$ cat src/rtl/clock_div_multi.sv
// ---------------------------------------------------------------------------
// clock_div_multi
//
// Purpose:
//   NUM_CH independent clock dividers running off one system clock. Each
//   channel owns a synchronous WIDTH-bit counter; its divided clock and tick
//   are registered outputs, never used as clocks inside this block. Divisors
//   are changed through a valid/ready port into a per-channel shadow
//   register. The shadow value becomes active at the channel's next period
//   boundary, so a running period is never cut short by an update.
//
// Ports:
//   clock      in   system clock, all state updates on its rising edge
//   reset      in   asynchronous, active-high reset
//   enable     in   [NUM_CH]  per-channel run enable
//   cfg_valid  in   divisor update request
//   cfg_ch     in   [CH_W]    target channel of the update
//   cfg_div    in   [WIDTH]   new divisor (0 and 1 behave as 2)
//   cfg_ready  out  low while the addressed channel still holds a pending update
//   div_clock  out  [NUM_CH]  divided clock, high for floor(D/2) of D cycles
//   tick       out  [NUM_CH]  one-cycle pulse in the first high cycle of div_clock
//   sync       in   (only with CLOCK_DIV_MULTI_SYNC_EN) restarts every running
//                   channel so that all phases line up
//
// Optional feature macro: CLOCK_DIV_MULTI_SYNC_EN
// ---------------------------------------------------------------------------
module clock_div_multi #(
    parameter int NUM_CH      = 4,
    parameter int WIDTH       = 17,
    parameter int DEFAULT_DIV = 4,
    localparam int CH_W       = (NUM_CH > 1) ? $clog2(NUM_CH) : 1
) (
    input  logic              clock,
    input  logic              reset,
    input  logic [NUM_CH-1:0] enable,
    input  logic              cfg_valid,
    input  logic [CH_W-1:0]   cfg_ch,
    input  logic [WIDTH-1:0]  cfg_div,
`ifdef CLOCK_DIV_MULTI_SYNC_EN
    input  logic              sync,
`endif
    output logic              cfg_ready,
    output logic [NUM_CH-1:0] div_clock,
    output logic [NUM_CH-1:0] tick
);

    // Stored divisors of 0 or 1 run as 2.
    function automatic logic [WIDTH-1:0] eff_div(input logic [WIDTH-1:0] d);
        return (d < WIDTH'(2)) ? WIDTH'(2) : d;
    endfunction

    logic [NUM_CH-1:0] pending;

    // Ready only depends on the addressed channel; an index that matches no
    // channel leaves ready high and the update falls through unused.
    always_comb begin
        cfg_ready = 1'b1;
        for (int i = 0; i < NUM_CH; i++) begin
            if ((cfg_ch == i[CH_W-1:0]) && pending[i]) begin
                cfg_ready = 1'b0;
            end
        end
    end

    for (genvar i = 0; i < NUM_CH; i++) begin : g_ch
        logic [WIDTH-1:0] cnt;
        logic [WIDTH-1:0] act_div;
        logic [WIDTH-1:0] shadow;
        logic             pend_r;
        logic             run_r;
        logic             dclk_r;
        logic             tick_r;

        logic [WIDTH-1:0] d_cur;
        logic [WIDTH-1:0] d_nxt;
        logic [WIDTH-1:0] cnt_nxt;
        logic             wrap;
        logic             restart;
        logic             apply;
        logic             accept;

`ifdef CLOCK_DIV_MULTI_SYNC_EN
        assign restart = enable[i] && (!run_r || sync);
`else
        assign restart = enable[i] && !run_r;
`endif
        assign accept = cfg_valid && cfg_ready && (cfg_ch == CH_W'(i));

        always_comb begin
            d_cur = eff_div(act_div);
            wrap  = run_r && (cnt == d_cur - WIDTH'(1));
            // A pending divisor lands whenever a new period begins or the
            // channel is (or is becoming) idle.
            apply = pend_r && (!run_r || !enable[i] || wrap || restart);
            d_nxt = apply ? eff_div(shadow) : d_cur;
            if (!enable[i] || restart || wrap) begin
                cnt_nxt = '0;
            end else begin
                cnt_nxt = cnt + WIDTH'(1);
            end
        end

        // Outputs are derived from the next counter value and the divisor
        // that will govern it, so they line up with the counter cycle by cycle.
        always_ff @(posedge clock or posedge reset) begin
            if (reset) begin
                cnt     <= '0;
                act_div <= WIDTH'(DEFAULT_DIV);
                shadow  <= WIDTH'(DEFAULT_DIV);
                pend_r  <= 1'b0;
                run_r   <= 1'b0;
                dclk_r  <= 1'b0;
                tick_r  <= 1'b0;
            end else begin
                run_r  <= enable[i];
                cnt    <= cnt_nxt;
                dclk_r <= enable[i] && (cnt_nxt < (d_nxt >> 1));
                tick_r <= enable[i] && (cnt_nxt == '0);
                if (apply) begin
                    act_div <= shadow;
                    pend_r  <= 1'b0;
                end else if (accept) begin
                    shadow <= cfg_div;
                    pend_r <= 1'b1;
                end
            end
        end

        assign pending[i]   = pend_r;
        assign div_clock[i] = dclk_r;
        assign tick[i]      = tick_r;
    end

endmodule

$ cat config.mk
export PLATFORM = ihp-sg13g2
export DESIGN_NAME = clock_div_multi
export DESIGN_NICKNAME = d
export VERILOG_FILES = /design/src/rtl/clock_div_multi.sv
export SDC_FILE = /design/constraint.sdc
export NUM_CORES = 1
export LEC_CHECK = 0
export ABC_AREA = 1
export BUFFER_PORTS_ARGS = -buffer_cell sg13g2_buf_2
export CORE_MARGIN = 18
export CORE_UTILIZATION = 56
export CTS_CLUSTER_SIZE = 8
export DETAILED_ROUTE_END_ITERATION = 6
export GPL_TIMING_DRIVEN = 0
export PLACE_DENSITY = 0.86
export SYNTH_ARGS = -nofsm -noshare
export SYNTH_HDL_FRONTEND = slang
export SYNTH_SLANG_ARGS = --single-unit
$ cat constraint.sdc
create_clock -name clock -period 3.78 [get_ports clock]
set_input_delay 0 -clock clock [delete_from_list [all_inputs] [get_ports clock]]
set_output_delay 0 -clock clock [all_outputs]
set_load 0.02 [all_outputs]
==> impl_metrics.toml <==
[worst_setup_path]
worst_ep_arrival_ns = 3.83
crit_slowest_cell = "sg13g2_dfrbpq_1"
cpPeakStageDelay_ns = 0.24
cp-end-kind = "flop"
worst_path_dominant_cell_family = "simple AND/OR/NAND/NOR gates"
worst_ep_required_time_ns = 3.97
crit_buf_inv = 10
worst_path_most_repeated_cell = "sg13g2_nand2_2"
maximum_net_fanout_on_the_critical_path = 8
start_kind = "flop"
crit_type = "reg -> reg"

[sta]
finClkSkew_ns = 0.00789
min_period_over_period = 0.963
finalHoldViolCount = 0
post-route-min-period_ns = 3.64
finalSetupViolations = 0
timing.hold.ws_ns = 0.00794
slew_worst_pin_ns = 0.392
maxClockFrequency_ghz = 0.275
fanout_violations = 0
max_slew_headroom = 0.844
drv_slew = 0

[floorplan]
floorplan.die.width_um = 240
die_area_um2 = 57800
chipHeight_um = 240
floorplan.initialDensity = 0.572
top_level_ports = 35
tap-cell-count = 0
rows = 53
core_area_um2 = 40900

[place]
io_buffer_count = 34
finalWeightedCongestion = 0.490
dpl.cell_count = 1843
detailedPlacementHpwl_um = 35500

[yosys]
synth_area_leader_cell = "sg13g2_dfrbpq_1"
synth_fp_nets = 1766
post_synth_instance_area_um2 = 23400
syn_avg_cell_area_um2 = 13.4
synth_top_area_share = 0.461
ys_warn_count = 1
synth_cell_type_count = 35
synth_seq_cells = 220
seq_area_frac_synth = 0.461
largest_cells_by_area_after_synthesis = "sg13g2_dfrbpq_1 46%, sg13g2_nand2_1 12%, sg13g2_nor2_1 6.6%"
postSynthCellCount = 1740

[layout]
syn_to_final_growth_pct = 11.0
final_net_count = 1933
num_antenna_cells = 0
final_cells = 1906
ratio_of_cells_with_drive_above_1_in_the_final_layout = 0.0955
filler_cell_count = 2055

[clock_tree]
clock_buffer_count_from_cts = 33
clock_tree.htree_level_count = 2
clk_latency_ns = 0.30
cts_sinks = 220
max-clock-path-buffers = 3
cts.root.buffer_cell = "sg13g2_buf_8"
clk_transition_reported_paths_ns = 0.03
cts_tree = "done"

[routing]
metal2_length_um = 23800
metal4_wirelength_um = 2800
drtAntennaViolNets = 0
drt_pass1_iterations = 5
detailedRoute.firstIterationViolations = 759
routed_wire_length_per_instance_um = 23.9
dr_total_vias = 11800
drc = 0
detail_route.vias_per_cell = 6.20
detail_route.wirelength_um = 45600
metal3_wirelength_from_detailed_routing_um = 18900

[power_and_ir_drop]
power-per-cell-area_nw_per_um2 = 311
leakagePower_nw = 1090
finalPower_mw = 8.06
ir_worst_vdd_uv = 5700

[global_route]
grt_first_pass_wirelength_um = 72300
grt_pass1_vias = 11400
grt.total_usage = 0.103
antenna_found_initial = 0
total_congestion_overflow = 0
grt_start_max_net_pins = 9

[run_status]
outcome = "finished, final reports clean"

[flow_run]
max_cap_violations = 0

[min_path]
timing.hold.worst.class = "in -> reg"
## through the flow
stage	util	setup TNS, ns	area (um^2)	setup slack, ns
finish	0.635	0	26000	0.139
global route	0.635	-0.0719	26000	-0.0719
CTS	0.632	0	25800	0.0154
detailed placement	0.592	-0.186	24200	-0.186
global placement	0.580	0	23700	0.656
floorplan	-	0	23400	1.22
## final timing paths
check,start,end,slack (ns),depth (start not counted)
min reg2reg,g_ch[2].shadow[3]$_DFFE_PP0P_,g_ch[2].shadow[3]$_DFFE_PP0P_,0.29,2
max in group asynchronous,reset,g_ch[2].shadow[11]$_DFFE_PP0P_,2.59,7
max,g_ch[3].act_div[3]$_DFFE_PP0P_,g_ch[3].dclk_r$_DFF_PP0_,0.14,33
min in group asynchronous,reset,g_ch[1].cnt[16]$_DFF_PP0_,0.32,4
min,cfg_div[8],g_ch[1].shadow[8]$_DFFE_PP0P_,0.008,3
max reg2reg,g_ch[3].act_div[3]$_DFFE_PP0P_,g_ch[3].dclk_r$_DFF_PP0_,0.14,33
## synth_stat cells
| cell | count |
|---|---|
| sg13g2_buf_16 | 2 |
| sg13g2_nor2b_1 | 23 |
| sg13g2_xor2_1 | 7 |
| sg13g2_and2_1 | 7 |
| sg13g2_nor2b_2 | 1 |
| sg13g2_a221oi_1 | 1 |
| sg13g2_a21o_1 | 4 |
| sg13g2_buf_4 | 10 |
| sg13g2_inv_4 | 1 |
| sg13g2_nand2_1 | 387 |
| sg13g2_mux2_2 | 1 |
| sg13g2_o21ai_1 | 118 |
| sg13g2_buf_1 | 24 |
| sg13g2_nand2_2 | 20 |
| sg13g2_nor4_1 | 23 |
| sg13g2_buf_2 | 4 |
| sg13g2_xnor2_1 | 50 |
| sg13g2_dfrbpq_1 | 220 |
| sg13g2_nor3_2 | 7 |
| sg13g2_nand4_1 | 20 |
| sg13g2_a21oi_1 | 54 |
| sg13g2_a21oi_2 | 7 |
| sg13g2_nor3_1 | 72 |
| sg13g2_nor2_1 | 214 |
| sg13g2_mux2_1 | 5 |
| sg13g2_nor2_2 | 30 |
| sg13g2_inv_2 | 8 |
| sg13g2_nand2b_1 | 29 |
| sg13g2_nand2b_2 | 1 |
| sg13g2_a22oi_1 | 17 |
| sg13g2_buf_8 | 7 |
| sg13g2_nand3_1 | 86 |
| sg13g2_inv_1 | 272 |
| sg13g2_nor4_2 | 1 |
| sg13g2_nand3b_1 | 7 |
## power by group
| group | switching, mW | internal (mW) |
|---|---|---|
| sequential | 0.329 | 3.96 |
| combinational | 1.16 | 0.781 |
| clock | 0.660 | 1.17 |
| total | 2.15 | 5.91 |
## routing by layer
metal	GRT usage	vias to the layer above	part of all wire
Metal5	0.000658	-	0.0037
Metal4	0.00235	11	0.061
Metal3	0.154	455	0.41
Metal2	0.267	5353	0.52
Metal1	-	5997	-
## cell families (layout without fill, tap and decap cells)
family / count (synthesis) / count (layout) / synth area share
muxes: 6 / 6 / 0.00473
buffers and inverters: 328 / 494 / 0.0924
xor gates and xnor gates: 57 / 57 / 0.0354
AOI/OAI and AO/OA: 201 / 201 / 0.0818
and+or+nand+nor: 928 / 928 / 0.325
DFF: 220 / 220 / 0.461
## layout by cell type (no fill, tap or decap), drive strengths merged, types with 4 or more instances in the layout
| cell type | instances |
|---|---|
| nand2 | 407 |
| inv | 282 |
| nor2 | 244 |
| dfrbpq | 220 |
| buf | 199 |
| o21ai | 118 |
| nand3 | 86 |
| nor3 | 79 |
| a21oi | 61 |
| xnor2 | 50 |
| nand2b | 30 |
| nor4 | 24 |
| nor2b | 24 |
| nand4 | 20 |
| a22oi | 17 |
| dlygate4sd3 | 13 |
| and2 | 7 |
| xor2 | 7 |
| nand3b | 7 |
| mux2 | 6 |
| a21o | 4 |
## cell type report
type / instances / area, um^2 / area share
Inverter: 281 / 1550 / 0.0598
Timing Repair Buffer: 132 / 1160 / 0.0447
Sequential cell: 220 / 10800 / 0.415
Clock buffer: 33 / 1390 / 0.0535
Multi-Input combinational cell: 1192 / 10500 / 0.403
Clock inverter: 1 / 10.9 / 0.000419
Buffer: 47 / 611 / 0.0236
## flip-flops by register name, summed over array words and instances, names as in the netlist
name          flops
g_ch.act_div     68
g_ch.cnt         68
g_ch.dclk_r       4
g_ch.pend_r       4
g_ch.run_r        4
g_ch.shadow      68
g_ch.tick_r       4
## tightest hold or removal path: stages
cell and delay (ns):
sg13g2_buf_2 0.06, sg13g2_inv_1 0.12, sg13g2_o21ai_1 0.09
## repair_timing
| item | CTS | global route |
|---|---|---|
| resized for setup | 0 | 9 |
| hold endpoints to repair | 36 | 1 |
| pin swaps | 1 | 9 |
| setup buffers | 3 | 13 |
| cloned | 0 | 0 |
| hold buffers | 12 | 1 |
| endpoints found under the setup margin | 1 | 4 |
Note: power is estimated with default switching activity, not from simulation.
